File: src/rtl/arbitro_mem_if.sv
// Bus bundle between the memory arbiter, its two requesters and the memory port.
//
// Signal groups:
//   boot                              loader owns memory when high
//   cpu_req/we/addr/wdata, cpu_gnt    CPU request channel and grant pulse
//   ldr_req/we/addr/wdata, ldr_gnt    loader request channel and grant pulse
//   cpu_rvalid, ldr_rvalid, rdata     shared read-return path with per-requester strobes
//   owner                             requester of the last grant (0 CPU, 1 loader)
//   mem_addr/wdata/we, mem_rdata      single-port memory, registered read
//
// Modports:
//   slave   the arbiter's view (requests and mem_rdata in, grants/data/memory port out)
//   master  the environment's view (requesters plus memory model)
interface arbitro_mem_if #(
  parameter int unsigned ADDR_W = 7,
  parameter int unsigned DATA_W = 32
);

  logic              boot;

  logic              cpu_req;
  logic              cpu_we;
  logic [ADDR_W-1:0] cpu_addr;
  logic [DATA_W-1:0] cpu_wdata;
  logic              cpu_gnt;
  logic              cpu_rvalid;

  logic              ldr_req;
  logic              ldr_we;
  logic [ADDR_W-1:0] ldr_addr;
  logic [DATA_W-1:0] ldr_wdata;
  logic              ldr_gnt;
  logic              ldr_rvalid;

  logic [DATA_W-1:0] rdata;
  logic              owner;

  logic [ADDR_W-1:0] mem_addr;
  logic [DATA_W-1:0] mem_wdata;
  logic              mem_we;
  logic [DATA_W-1:0] mem_rdata;

  modport slave (
    input  boot,
    input  cpu_req, cpu_we, cpu_addr, cpu_wdata,
    output cpu_gnt, cpu_rvalid,
    input  ldr_req, ldr_we, ldr_addr, ldr_wdata,
    output ldr_gnt, ldr_rvalid,
    output rdata, owner,
    output mem_addr, mem_wdata, mem_we,
    input  mem_rdata
  );

  modport master (
    output boot,
    output cpu_req, cpu_we, cpu_addr, cpu_wdata,
    input  cpu_gnt, cpu_rvalid,
    output ldr_req, ldr_we, ldr_addr, ldr_wdata,
    input  ldr_gnt, ldr_rvalid,
    input  rdata, owner,
    input  mem_addr, mem_wdata, mem_we,
    output mem_rdata
  );

endinterface

File: src/rtl/arbitro_mem.sv
// Two-requester arbiter/sequencer for the single-port program/data memory.
//
// Requester 0 is the CPU control path, requester 1 the boot loader. One access is in flight at a
// time: IDLE samples requests and grants a winner, ACC drives the memory port for one cycle, and
// RESP (reads only) captures the registered memory output into rdata with the owner's rvalid.
//
// Ports:
//   clk  system clock
//   rst  synchronous, active-high reset
//   bus  arbitro_mem_if.slave: boot, cpu_*/ldr_* request channels, grants, rvalids, rdata, owner,
//        and the memory port (mem_addr/mem_wdata/mem_we out, mem_rdata in)
//
// Fairness: while both requesters ask, the CPU wins until the loader has lost MAX_WAIT times in a
// row; the next contested arbitration then goes to the loader.
module arbitro_mem #(
  parameter int unsigned ADDR_W   = 7,
  parameter int unsigned DATA_W   = 32,
  parameter int unsigned MAX_WAIT = 4
) (
  input logic          clk,
  input logic          rst,
  arbitro_mem_if.slave bus
);

  localparam int unsigned     CntW   = $clog2(MAX_WAIT + 1);
  localparam logic [CntW-1:0] MaxCnt = CntW'(MAX_WAIT);

  typedef enum logic [1:0] {
    StIdle,
    StAcc,
    StResp
  } state_e;

  state_e            state_q, state_d;
  logic [CntW-1:0]   wait_q, wait_d;
  logic              cpu_gnt_q, cpu_gnt_d;
  logic              ldr_gnt_q, ldr_gnt_d;
  logic              cpu_rvalid_q, cpu_rvalid_d;
  logic              ldr_rvalid_q, ldr_rvalid_d;
  logic              owner_q, owner_d;
  logic [DATA_W-1:0] rdata_q, rdata_d;
  logic [ADDR_W-1:0] mem_addr_q, mem_addr_d;
  logic [DATA_W-1:0] mem_wdata_q, mem_wdata_d;
  logic              mem_we_q, mem_we_d;

  // Arbitration decision, only acted upon in StIdle.
  logic ldr_win;
  logic cpu_win;

  always_comb begin
    ldr_win = 1'b0;
    cpu_win = 1'b0;
    if (bus.boot) begin
      ldr_win = bus.ldr_req;
    end else if (bus.cpu_req && bus.ldr_req) begin
      ldr_win = (wait_q == MaxCnt);
      cpu_win = (wait_q != MaxCnt);
    end else begin
      ldr_win = bus.ldr_req;
      cpu_win = bus.cpu_req;
    end
  end

  always_comb begin
    state_d      = state_q;
    wait_d       = wait_q;
    cpu_gnt_d    = 1'b0;
    ldr_gnt_d    = 1'b0;
    cpu_rvalid_d = 1'b0;
    ldr_rvalid_d = 1'b0;
    owner_d      = owner_q;
    rdata_d      = rdata_q;
    mem_addr_d   = mem_addr_q;
    mem_wdata_d  = mem_wdata_q;
    mem_we_d     = 1'b0;

    unique case (state_q)
      StIdle: begin
        // Loader starvation counter: counts consecutive losses while it is asking.
        if (bus.ldr_req && !ldr_win) begin
          if (wait_q != MaxCnt) begin
            wait_d = wait_q + CntW'(1);
          end
        end else begin
          wait_d = '0;
        end

        if (ldr_win) begin
          ldr_gnt_d   = 1'b1;
          owner_d     = 1'b1;
          mem_addr_d  = bus.ldr_addr;
          mem_wdata_d = bus.ldr_wdata;
          mem_we_d    = bus.ldr_we;
          state_d     = StAcc;
        end else if (cpu_win) begin
          cpu_gnt_d   = 1'b1;
          owner_d     = 1'b0;
          mem_addr_d  = bus.cpu_addr;
          mem_wdata_d = bus.cpu_wdata;
          mem_we_d    = bus.cpu_we;
          state_d     = StAcc;
        end
      end

      StAcc: begin
        // mem_we_q still reflects the access being performed this cycle.
        state_d = mem_we_q ? StIdle : StResp;
      end

      StResp: begin
        rdata_d = bus.mem_rdata;
        if (owner_q) begin
          ldr_rvalid_d = 1'b1;
        end else begin
          cpu_rvalid_d = 1'b1;
        end
        state_d = StIdle;
      end

      default: begin
        state_d = StIdle;
      end
    endcase
  end

  always_ff @(posedge clk) begin
    if (rst) begin
      state_q      <= StIdle;
      wait_q       <= '0;
      cpu_gnt_q    <= 1'b0;
      ldr_gnt_q    <= 1'b0;
      cpu_rvalid_q <= 1'b0;
      ldr_rvalid_q <= 1'b0;
      owner_q      <= 1'b0;
      rdata_q      <= '0;
      mem_addr_q   <= '0;
      mem_wdata_q  <= '0;
      mem_we_q     <= 1'b0;
    end else begin
      state_q      <= state_d;
      wait_q       <= wait_d;
      cpu_gnt_q    <= cpu_gnt_d;
      ldr_gnt_q    <= ldr_gnt_d;
      cpu_rvalid_q <= cpu_rvalid_d;
      ldr_rvalid_q <= ldr_rvalid_d;
      owner_q      <= owner_d;
      rdata_q      <= rdata_d;
      mem_addr_q   <= mem_addr_d;
      mem_wdata_q  <= mem_wdata_d;
      mem_we_q     <= mem_we_d;
    end
  end

  assign bus.cpu_gnt    = cpu_gnt_q;
  assign bus.ldr_gnt    = ldr_gnt_q;
  assign bus.cpu_rvalid = cpu_rvalid_q;
  assign bus.ldr_rvalid = ldr_rvalid_q;
  assign bus.owner      = owner_q;
  assign bus.rdata      = rdata_q;
  assign bus.mem_addr   = mem_addr_q;
  assign bus.mem_wdata  = mem_wdata_q;
  assign bus.mem_we     = mem_we_q;

endmodule

File: src/flat_wrapper.sv
// flat-port wrapper written by rule: the top's interface ports become plain ports
module arbitro_mem_flat 
#(
  parameter int unsigned ADDR_W   = 7,
  parameter int unsigned DATA_W   = 32,
  parameter int unsigned MAX_WAIT = 4
)
  (clk, rst, bus_boot, bus_cpu_req, bus_cpu_we, bus_cpu_addr, bus_cpu_wdata, bus_cpu_gnt, bus_cpu_rvalid, bus_ldr_req, bus_ldr_we, bus_ldr_addr, bus_ldr_wdata, bus_ldr_gnt, bus_ldr_rvalid, bus_rdata, bus_owner, bus_mem_addr, bus_mem_wdata, bus_mem_we, bus_mem_rdata);
  arbitro_mem_if #(.ADDR_W(ADDR_W), .DATA_W(DATA_W)) bus_i ();
  input logic clk;
  input logic rst;
  input wire logic [$bits(bus_i.boot)-1:0] bus_boot;
  input wire logic [$bits(bus_i.cpu_req)-1:0] bus_cpu_req;
  input wire logic [$bits(bus_i.cpu_we)-1:0] bus_cpu_we;
  input wire logic [$bits(bus_i.cpu_addr)-1:0] bus_cpu_addr;
  input wire logic [$bits(bus_i.cpu_wdata)-1:0] bus_cpu_wdata;
  output wire logic [$bits(bus_i.cpu_gnt)-1:0] bus_cpu_gnt;
  output wire logic [$bits(bus_i.cpu_rvalid)-1:0] bus_cpu_rvalid;
  input wire logic [$bits(bus_i.ldr_req)-1:0] bus_ldr_req;
  input wire logic [$bits(bus_i.ldr_we)-1:0] bus_ldr_we;
  input wire logic [$bits(bus_i.ldr_addr)-1:0] bus_ldr_addr;
  input wire logic [$bits(bus_i.ldr_wdata)-1:0] bus_ldr_wdata;
  output wire logic [$bits(bus_i.ldr_gnt)-1:0] bus_ldr_gnt;
  output wire logic [$bits(bus_i.ldr_rvalid)-1:0] bus_ldr_rvalid;
  output wire logic [$bits(bus_i.rdata)-1:0] bus_rdata;
  output wire logic [$bits(bus_i.owner)-1:0] bus_owner;
  output wire logic [$bits(bus_i.mem_addr)-1:0] bus_mem_addr;
  output wire logic [$bits(bus_i.mem_wdata)-1:0] bus_mem_wdata;
  output wire logic [$bits(bus_i.mem_we)-1:0] bus_mem_we;
  input wire logic [$bits(bus_i.mem_rdata)-1:0] bus_mem_rdata;
  assign bus_i.boot = bus_boot;
  assign bus_i.cpu_req = bus_cpu_req;
  assign bus_i.cpu_we = bus_cpu_we;
  assign bus_i.cpu_addr = bus_cpu_addr;
  assign bus_i.cpu_wdata = bus_cpu_wdata;
  assign bus_cpu_gnt = bus_i.cpu_gnt;
  assign bus_cpu_rvalid = bus_i.cpu_rvalid;
  assign bus_i.ldr_req = bus_ldr_req;
  assign bus_i.ldr_we = bus_ldr_we;
  assign bus_i.ldr_addr = bus_ldr_addr;
  assign bus_i.ldr_wdata = bus_ldr_wdata;
  assign bus_ldr_gnt = bus_i.ldr_gnt;
  assign bus_ldr_rvalid = bus_i.ldr_rvalid;
  assign bus_rdata = bus_i.rdata;
  assign bus_owner = bus_i.owner;
  assign bus_mem_addr = bus_i.mem_addr;
  assign bus_mem_wdata = bus_i.mem_wdata;
  assign bus_mem_we = bus_i.mem_we;
  assign bus_i.mem_rdata = bus_mem_rdata;
  arbitro_mem #(.ADDR_W(ADDR_W), .DATA_W(DATA_W), .MAX_WAIT(MAX_WAIT)) u_core (.clk(clk), .rst(rst), .bus(bus_i));
endmodule
File: config.mk
export PLATFORM = asap7
export DESIGN_NAME = arbitro_mem_flat
export DESIGN_NICKNAME = d
export VERILOG_FILES = /design/src/rtl/arbitro_mem_if.sv /design/src/rtl/arbitro_mem.sv /design/src/flat_wrapper.sv
export SDC_FILE = /design/constraint.sdc
export NUM_CORES = 1
export LEC_CHECK = 0
export ABC_AREA = 1
export BUFFER_PORTS_ARGS = -buffer_cell BUFx3_ASAP7_75t_R
export CAP_MARGIN = 20
export CORE_ASPECT_RATIO = 0.7
export CORE_MARGIN = 1.2
export CORE_UTILIZATION = 25
export CORNER = WC
export DETAILED_ROUTE_END_ITERATION = 16
export GPL_TIMING_DRIVEN = 0
export HOLD_SLACK_MARGIN = 8.0
export SLEW_MARGIN = 15
export SYNTH_ARGS = -nofsm -noshare
export SYNTH_HDL_FRONTEND = slang
export SYNTH_SLANG_ARGS = --single-unit
File: constraint.sdc
# times in ps, capacitances in fF
create_clock -name clk -period 315 [get_ports clk]
set_clock_uncertainty 10 [all_clocks]
set_input_delay 15.75 -clock clk [delete_from_list [all_inputs] [get_ports clk]]
set_output_delay 15.75 -clock clk [all_outputs]
set_load 10 [all_outputs]
==> impl_metrics.py, run 1 <==
metrics = {
    "detailed_routing": {
        "vias": 6109,
        "first_pass_iters": 4,
        "routed_via_density": 5.524,
        "totalWireLength_um": 1945,
        "first_iter_violations": 48,
        "wire_per_inst_um": 1.759,
        "route.detailed.drc": 0,
        "ant_nets": 0,
    },
    "pwr": {
        "ir_worst_vdd_mv": 2.357,
        "p_per_area_nw_per_um2": 6855,
        "power.leakage_nw": 1417,
    },
    "global_route": {
        "overflow": 0,
        "first_global_vias": 5365,
        "grt_usage_pct": 6.712,
        "grt_max_degree": 13,
        "grt_first_pass_wirelength_um": 2643,
    },
    "sta": {
        "finalCritPeriodShare_pct": 106.1,
        "tightest_slew_ps": 112.0,
        "rsz0062_at_grt": "yes",
        "slew_headroom_pct": 64.99,
        "setup_tns_ps": -548.4,
        "finalMaxSlewViolations": 0,
        "setup_violations": 72,
        "setup_ws_ps": -19.19,
        "max_freq_mhz": 2992,
        "min_period_ps": 334.2,
        "finalHoldViolations": 0,
    },
    "cells_and_area": {
        "final_common_cell": "BUFx2",
        "area_growth_syn_to_layout_pct": 83.46,
        "final_core_util_pct": 47.15,
        "layout_common_cells": "BUFx2, BUFx3, INVx1",
        "fillers": 1047,
        "finalNonFillerCells": 1106,
        "diodes": 0,
        "nets": 1127,
        "drive_above_1_share_pct": 65.68,
    },
    "synth": {
        "synth_seq_cells": 82,
        "synth_nets": 576,
        "synth_seq_area_share_pct": 41.29,
        "synth_cells": 459,
        "ys_warn_count": 1,
        "synth_area_per_cell_um2": 0.1262,
        "synth_top_area_share_pct": 41.29,
        "synth_area_leaders": "DFFHQNx1, AOI21x1, OA21x2",
        "ys_types": 20,
        "syn_area_um2": 57.91,
        "yosysTopAreaCell": "DFFHQNx1",
    },
    "setup_path": {
        "rr_startpoint": "u_core.state_q[1]",
        "startpoint": "u_core.state_q[1]",
        "crit_type": "flop to flop",
        "worst-endpoint-required_ps": 379,
        "setup.worst_path.end_class": "flop",
        "cp_max_fo": 10,
        "reg2reg_slack_ps": -19,
        "endpoint": "u_core.bus.rdata[21]",
        "reg2reg_depth": 6,
        "worstPathArrival_ps": 398,
        "start_kind": "flop",
        "r2r-end": "u_core.bus.rdata[21]",
    },
    "clock_tree": {
        "clock-sinks": 82,
        "numCtsBuffers": 9,
        "clock_latency_ps": 94,
        "clkSlewWorstSetupHoldPaths_ps": 38,
        "cts_tree": "built",
        "cts_root_buf": "BUFx4",
        "cts.path.max_buffers": 2,
        "h-tree-depth": 3,
    },
    "run_status": {
        "status": "complete, but fails checks",
        "failed_checks": "negative setup slack",
    },
    "floorplan": {
        "die_width_um": 20.59,
        "fp.dieH_um": 15.13,
        "core_um2": 225.3,
        "pin_count": 194,
        "rows": 46,
        "start_util_pct": 25.70,
        "die-area_um2": 311.6,
    },
    "run": {
        "maxCapViolations": 0,
    },
    "placement": {
        "portBuffers": 193,
        "placed_cells": 744,
        "dp_hpwl_um": 1239,
        "gp_congestion": 0.5519,
    },
    "hold_path": {
        "holdCritPathClass": "primary input to flop",
    },
}
## final cells by class
cell class / instances / area [um^2] / area share, %
repair buffers: 540 / 43.00 / 40.47
multi-input cells: 256 / 27.60 / 25.98
flip-flops and latches: 82 / 23.91 / 22.51
inverters: 91 / 4.097 / 3.856
plain buffers: 30 / 3.514 / 3.307
well taps: 92 / 2.683 / 2.525
clock buffers: 13 / 1.298 / 1.221
clock inverters: 2 / 0.1458 / 0.1372
## cells in the mapped netlist
master	count
NOR2x2	1
AO21x1	1
INVx1	88
AND4x1	1
NAND3x1	1
NAND2x2	2
AND3x1	4
BUFx3	2
OAI21x1	46
NAND2x1	45
BUFx12f	1
AND2x2	2
INVx2	3
AOI21x1	78
XOR2x2	2
OA21x2	64
BUFx6f	3
BUFx2	24
DFFHQNx1	82
NOR2x1	9
## critical path: stages (launching register included)
cell	delay (ps)
DFFHQNx1	95
BUFx3	40
INVx3	13
NAND2x2	40
BUFx6f	47
OA21x2	34
OA21x2	32
## layer usage
metal	GRT usage, %	wire length [um]	part of all wire [%]	up-vias
M2	14.68	737	38	3076
M4	3.043	149	7.7	134
M3	12.14	917	47	343
M5	3.134	140	7.2	0
M1	-	-	-	2556
M7	0	0	0	-
M6	0	0	0	0
## timing repair
item / 4_1_cts / 5_1_grt
pin swaps: 36 / 14
setup endpoints to repair: 70 / 78
hold buffers: 159 / 158
cloned: 3 / 1
setup buffers: 22 / 4
endpoints found under the hold margin: 79 / 40
gates resized for setup: 41 / 17
## through the flow
| step | area (um^2) | hold slack [ps] | total power, mW | setup slack [ps] |
|---|---|---|---|---|
| 6_report | 106.2 | 16.02 | 0.7283 | -19.19 |
| 2_1_floorplan | 58.09 | 12.41 | 0.4602 | -21.46 |
| 3_5_place_dp | 77.65 | 38.64 | 0.5321 | -55.04 |
| 4_1_cts | 93.88 | -64.71 | 0.7028 | -17.25 |
| 5_1_grt | 106.2 | 8.960 | 0.7526 | -29.17 |
| 3_3_place_gp | 77.65 | 38.69 | 0.5320 | -52.44 |
## sequential cells by signal (all words and copies together) (netlist names)
| name | cells |
|---|---|
| u_core.bus.ldr_rvalid | 1 |
| u_core.bus.mem_wdata | 32 |
| u_core.bus.owner | 1 |
| u_core.state_q | 2 |
| u_core.bus.mem_we | 1 |
| u_core.bus.rdata | 32 |
| u_core.bus.cpu_rvalid | 1 |
| u_core.bus.cpu_gnt | 1 |
| u_core.wait_q | 3 |
| u_core.bus.ldr_gnt | 1 |
| u_core.bus.mem_addr | 7 |
## report_power, final
group,total (mW),switching (mW),internal (mW)
Combinational,0.315,0.175,0.138
Sequential,0.277,0.00583,0.271
Clock,0.137,0.0809,0.0561
## logic make-up after synthesis
family                 synth area share [%]
buffers and inverters                 11.48
flip-flops                            41.29
AO/OA/AOI/OAI                         36.40
XOR/XNOR                             0.5539
AND/OR/NAND/NOR                       10.27
## worst min-delay path by stage
stage | startpoint | end | cells after the start | slack [ps]
after CTS | bus_ldr_wdata[2] | u_core.bus.mem_wdata[2] | 3 | -65
after global placement | bus_ldr_we | u_core.bus.mem_we | 3 | 39
after detailed placement | bus_ldr_we | u_core.bus.mem_we | 3 | 39
final | bus_mem_rdata[0] | u_core.bus.rdata[0] | 5 | 16
after floorplan | bus_ldr_we | u_core.bus.mem_we | 2 | 12
after global routing | bus_mem_rdata[31] | u_core.bus.rdata[31] | 5 | 9
Power figures use the tool's default switching activity.
==> run 2: changes to the inputs <==
- CORE_MARGIN: 1.2 -> unset
- TNS_END_PERCENT: unset -> 1
- clock period: 315 -> 340 ps (I/O delays scaled with it)
==> impl_metrics.py, run 2 (synthesis gave the netlist of run 1 again) <==
metrics = {
    "clock_tree": {
        "clkSlewWorstSetupHoldPaths_ps": 44,
        "clock-sinks": 82,
        "h-tree-depth": 3,
        "numCtsBuffers": 9,
        "cts.path.max_buffers": 2,
        "cts_root_buf": "BUFx4",
        "clock_latency_ps": 96,
        "cts_tree": "built",
    },
    "placement": {
        "placed_cells": 744,
        "dp_hpwl_um": 1199,
        "gp_congestion": 0.5511,
        "portBuffers": 193,
    },
    "pwr": {
        "power.leakage_nw": 1376,
        "p_per_area_nw_per_um2": 6690,
        "p_int_mw": 0.4492,
        "p_comb_share_pct": 40.1,
        "power.switching_mw": 0.2545,
        "p_seq_share_pct": 36.3,
        "p_clk_share_pct": 23.6,
        "switching_share_pct": 36.10,
        "ir_worst_vdd_mv": 2.119,
    },
    "cells_and_area": {
        "nets": 1124,
        "layout_common_cells": "BUFx2, BUFx3, INVx1",
        "final_common_cell": "BUFx2",
        "area_growth_syn_to_layout_pct": 81.97,
        "diodes": 0,
        "finalNonFillerCells": 1104,
        "fillers": 1012,
        "drive_above_1_share_pct": 65.12,
    },
    "setup_path": {
        "cp_max_fo": 10,
        "reg2reg_depth": 7,
        "start_kind": "flop",
        "setup.worst_path.end_class": "flop",
        "worstPathArrival_ps": 403,
        "worst-endpoint-required_ps": 404,
        "crit_type": "flop to flop",
    },
    "floorplan": {
        "rows": 46,
        "core_um2": 225.3,
        "die-area_um2": 297.5,
        "fp.dieH_um": 14.73,
        "pin_count": 194,
        "die_width_um": 20.19,
        "start_util_pct": 25.70,
    },
    "sta": {
        "max_freq_mhz": 2955,
        "rsz0062_at_grt": "yes",
        "finalCritPeriodShare_pct": 99.54,
        "min_period_ps": 338.4,
        "finalMaxSlewViolations": 0,
        "finalHoldViolations": 0,
        "fin_hold_ws_ps": 14.41,
        "setup_violations": 0,
        "slew_headroom_pct": 65.04,
        "tightest_slew_ps": 111.9,
    },
    "run": {
        "maxCapViolations": 0,
    },
    "detailed_routing": {
        "first_iter_violations": 66,
        "wire_per_inst_um": 1.728,
        "totalWireLength_um": 1908,
        "first_pass_iters": 4,
        "route.detailed.drc": 0,
        "vias": 6153,
        "routed_via_density": 5.573,
        "ant_nets": 0,
    },
    "run_status": {
        "status": "finished clean",
    },
    "hold_path": {
        "holdPathStages": 5,
        "holdCritPathClass": "primary input to flop",
    },
    "global_route": {
        "grt_max_degree": 20,
        "first_global_vias": 5202,
        "grt_usage_pct": 6.770,
        "grt_first_pass_wirelength_um": 2522,
        "overflow": 0,
    },
}
run 2: cell count changes in the layout (fill, tap and decap cells not counted), sizes merged:
cell	previous run	this run
BUF	583	578
INV	93	95
CKINVDC	0	1
run 2: final timing paths:
| check | slack, ps | from | end |
|---|---|---|---|
| setup reg to reg | 2 | u_core.wait_q[0] | u_core.bus.mem_wdata[19] |
| hold / removal | 14 | bus_mem_rdata[27] | u_core.bus.rdata[27] |
| setup / recovery | 2 | u_core.wait_q[0] | u_core.bus.mem_wdata[19] |
| hold reg to reg | 79 | u_core.bus.mem_we | u_core.state_q[1] |
run 2: final cells by class:
class | instances | area, um^2 | area share, %
clock buffers | 11 | 1.560 | 1.480
well taps | 92 | 2.683 | 2.546
inverters | 91 | 4.039 | 3.832
clock inverters | 5 | 0.6998 | 0.6641
plain buffers | 29 | 2.901 | 2.753
repair buffers | 538 | 42.12 | 39.97
multi-input cells | 256 | 27.47 | 26.07
flip-flops and latches | 82 | 23.91 | 22.69
run 2: timing repair:
action / CTS / global route
endpoints found under the hold margin: 79 / 58
setup buffers: 9 / 3
hold buffers: 154 / 179
gates resized for setup: 8 / 16
setup endpoints to repair: 70 / 70
pin swaps: 1 / 7
run 2: through the flow:
stage / total power [mW] / worst slack [ps] / TNS, ps / area (um^2) / utilization, %
final: 0.7051 / 1.576 / 0 / 105.4 / 46.77
after CTS: 0.6790 / -9.008 / -343.5 / 91.72 / 40.70
after global routing: 0.7283 / -14.30 / -261.1 / 105.4 / 46.77
after global placement: 0.4916 / -28.31 / -1316 / 77.48 / 34.38
after floorplan: 0.4253 / 0.5239 / 0 / 57.91 / -
after detailed placement: 0.4916 / -28.30 / -1248 / 77.48 / 34.38
run 2: per-layer routing:
metal	GRT usage, %	vias to the layer above	routed length, um
M4	3.260	143	162
M1	-	2551	-
M6	0	0	0
M3	12.28	331	908
M5	3.218	0	137
M2	14.59	3128	698
M7	0	-	0
run 2: worst max-delay path: stages (launching register included):
cell and delay [ps]:
DFFHQNx1 91, NAND2x1 42, NOR2x1 34, NOR2x2 28, BUFx6f 36, BUFx12f 31
AOI21x1 19, AOI21x1 19
run 2: power groups by stage:
stage                     clock network (mW)  logic, mW  registers (mW)
final                                  0.166      0.283           0.256
after global routing                   0.178      0.294           0.256
after CTS                              0.171      0.252           0.256
after detailed placement                   0      0.226           0.266
after global placement                     0      0.226           0.265
after floorplan                            0      0.160           0.265
==> run 3: changes to the inputs <==
- CORE_UTILIZATION: 25 -> 49
- PLACE_DENSITY: unset -> 0.81
==> impl_metrics.py, run 3 (synthesis gave the netlist of run 1 again) <==
metrics = {
    "placement": {
        "dp_hpwl_um": 1128,
        "pre_cts_ws_ps": -30.75,
        "gp_congestion": 0.5648,
        "placed_cells": 718,
        "dpl_cell_area_um2": 76.72,
        "portBuffers": 193,
    },
    "detailed_routing": {
        "wire_per_inst_um": 1.941,
        "wl_m3_um": 1097,
        "totalWireLength_um": 2056,
        "routed_via_density": 6.092,
        "m4_length_um": 196,
        "wl_m2_um": 633,
        "first_iter_violations": 149,
        "first_pass_iters": 2,
        "ant_nets": 0,
        "route.detailed.drc": 0,
        "vias": 6451,
    },
    "cells_and_area": {
        "drive_above_1_share_pct": 64.45,
        "finalNonFillerCells": 1059,
        "layout_common_cells": "BUFx2, BUFx3, INVx1",
        "nets": 1105,
        "final_common_cell": "BUFx2",
        "area_growth_syn_to_layout_pct": 78.15,
        "fin_area_um2": 103.2,
        "diodes": 0,
    },
    "clock_tree": {
        "clkSlewWorstSetupHoldPaths_ps": 41,
        "clock-sinks": 82,
        "h-tree-depth": 3,
        "cts_root_buf": "BUFx4",
        "numCtsBuffers": 9,
        "cts.path.max_buffers": 2,
        "clock_latency_ps": 94,
        "cts_tree": "built",
    },
    "global_route": {
        "grt_util_m2_pct": 24.29,
        "grt_max_degree": 20,
        "grt_usage_pct": 11.81,
        "grt-busiest-layer": "M2",
        "use_m3_pct": 23.30,
        "m4_usage_pct": 5.273,
        "first_global_vias": 5504,
        "overflow": 0,
        "grt_first_pass_wirelength_um": 2545,
    },
    "setup_path": {
        "cp_slowest_cell": "DFFHQNx1",
        "start_kind": "flop",
        "critPathMostFrequentCell": "AOI21x1",
        "reg2reg_depth": 7,
        "worstPathArrival_ps": 409,
        "setup.worst_path.end_class": "flop",
        "reg2reg_slack_ps": -5,
        "r2r-end": "u_core.bus.mem_wdata[12]",
        "startpoint": "u_core.wait_q[2]",
        "path_cells": "INVx2 -> NAND2x2 -> NOR2x1 -> NOR2x2 -> BUFx3 -> AOI21x1 -> AOI21x1",
        "critical-path-max-stage-delay_ps": 95,
        "cp_max_fo": 10,
        "rr_startpoint": "u_core.wait_q[2]",
        "worst-endpoint-required_ps": 403,
        "crit_type": "flop to flop",
    },
    "sta": {
        "min_period_ps": 345.4,
        "rsz0062_at_grt": "yes",
        "finalCritPeriodShare_pct": 101.6,
        "setup_ws_ps": -5.390,
        "finalHoldViolations": 0,
        "max_freq_mhz": 2895,
        "setup_violations": 13,
        "finalMaxSlewViolations": 0,
        "tightest_slew_ps": 110.7,
        "setup_tns_ps": -29.03,
        "slew_headroom_pct": 65.39,
    },
    "pwr": {
        "power.leakage_nw": 1360,
        "ir_worst_vdd_mv": 2.846,
        "fin_total_pwr_mw": 0.7062,
        "p_per_area_nw_per_um2": 6845,
    },
    "hold_path": {
        "min_to": "u_core.bus.owner",
        "holdPathStages": 6,
        "hold_path.startpoint": "rst",
        "holdCritPathClass": "primary input to flop",
    },
    "floorplan": {
        "fp.dieH_um": 11.10,
        "pin_count": 194,
        "die-area_um2": 166.3,
        "die_width_um": 14.99,
        "rows": 33,
        "core_um2": 115.5,
        "start_util_pct": 50.15,
    },
    "run_status": {
        "status": "complete, but fails checks",
        "failed_checks": "negative setup slack",
    },
    "run": {
        "maxCapViolations": 0,
    },
}
==> run 3: cell count changes in the layout (fill, tap and decap cells not counted), sizes merged <==
cell	before	now
CKINVDC	1	0
INV	95	94
BUF	578	561
==> run 3: layout make-up <==
class | count | area (um^2)
Timing Repair Buffer | 519 | 40.85
Multi-Input combinational cell | 256 | 27.47
Sequential cell | 82 | 23.91
Fill cell | 390 | 12.31
Inverter | 91 | 4.039
Buffer | 29 | 2.872
Tap cell | 66 | 1.925
Clock buffer | 13 | 1.793
Clock inverter | 3 | 0.3062
==> run 3: power by group <==
group	internal (mW)	total (mW)	switching (mW)
sequential	0.250	0.257	0.00622
clock	0.0829	0.165	0.0816
combinational	0.120	0.285	0.164
total	0.453	0.706	0.252
==> run 3: stage by stage <==
stage | hold WS (ps) | util [%]
after floorplan | 13.66 | -
after global placement | 41.66 | 66.44
after detailed placement | 40.23 | 66.44
after CTS | -61.42 | 78.43
after global routing | 9.819 | 89.34
final | 13.29 | 89.34
==> run 3: per-layer routing <==
metal | part of all wire [%] | vias to the layer above
M6 | 0 | 0
M7 | 0 | -
M4 | 9.5 | 147
M2 | 31 | 3311
M1 | - | 2513
M3 | 53 | 480
M5 | 6.2 | 0
==> run 3: worst max path at each step <==
stage                               end  slack [ps]
6_report       u_core.bus.mem_wdata[12]          -5
5_1_grt        u_core.bus.mem_wdata[12]         -15
4_1_cts        u_core.bus.mem_wdata[26]        -0.5
3_5_place_dp   u_core.bus.mem_wdata[26]         -31
3_3_place_gp   u_core.bus.mem_wdata[22]         -26
2_1_floorplan  u_core.bus.mem_wdata[21]         0.5
==> run 3: timing repair <==
item                                    4_1_cts  5_1_grt
pin swaps                                     2        9
endpoints found under the setup margin       70       70
gates resized for setup                      13       12
gates cloned                                  0        0
endpoints found under the hold margin        79       46
hold buffers                                150      166
setup buffers                                 9        1
==> run 3: critical path: cells and delay by family, from the launching register on <==
| family | cells | cell delay [ps] |
|---|---|---|
| AND/OR/NAND/NOR | 3 | 83 |
| buffers and inverters | 2 | 82 |
| flip-flops | 1 | 95 |
| AO/OA/AOI/OAI | 2 | 50 |
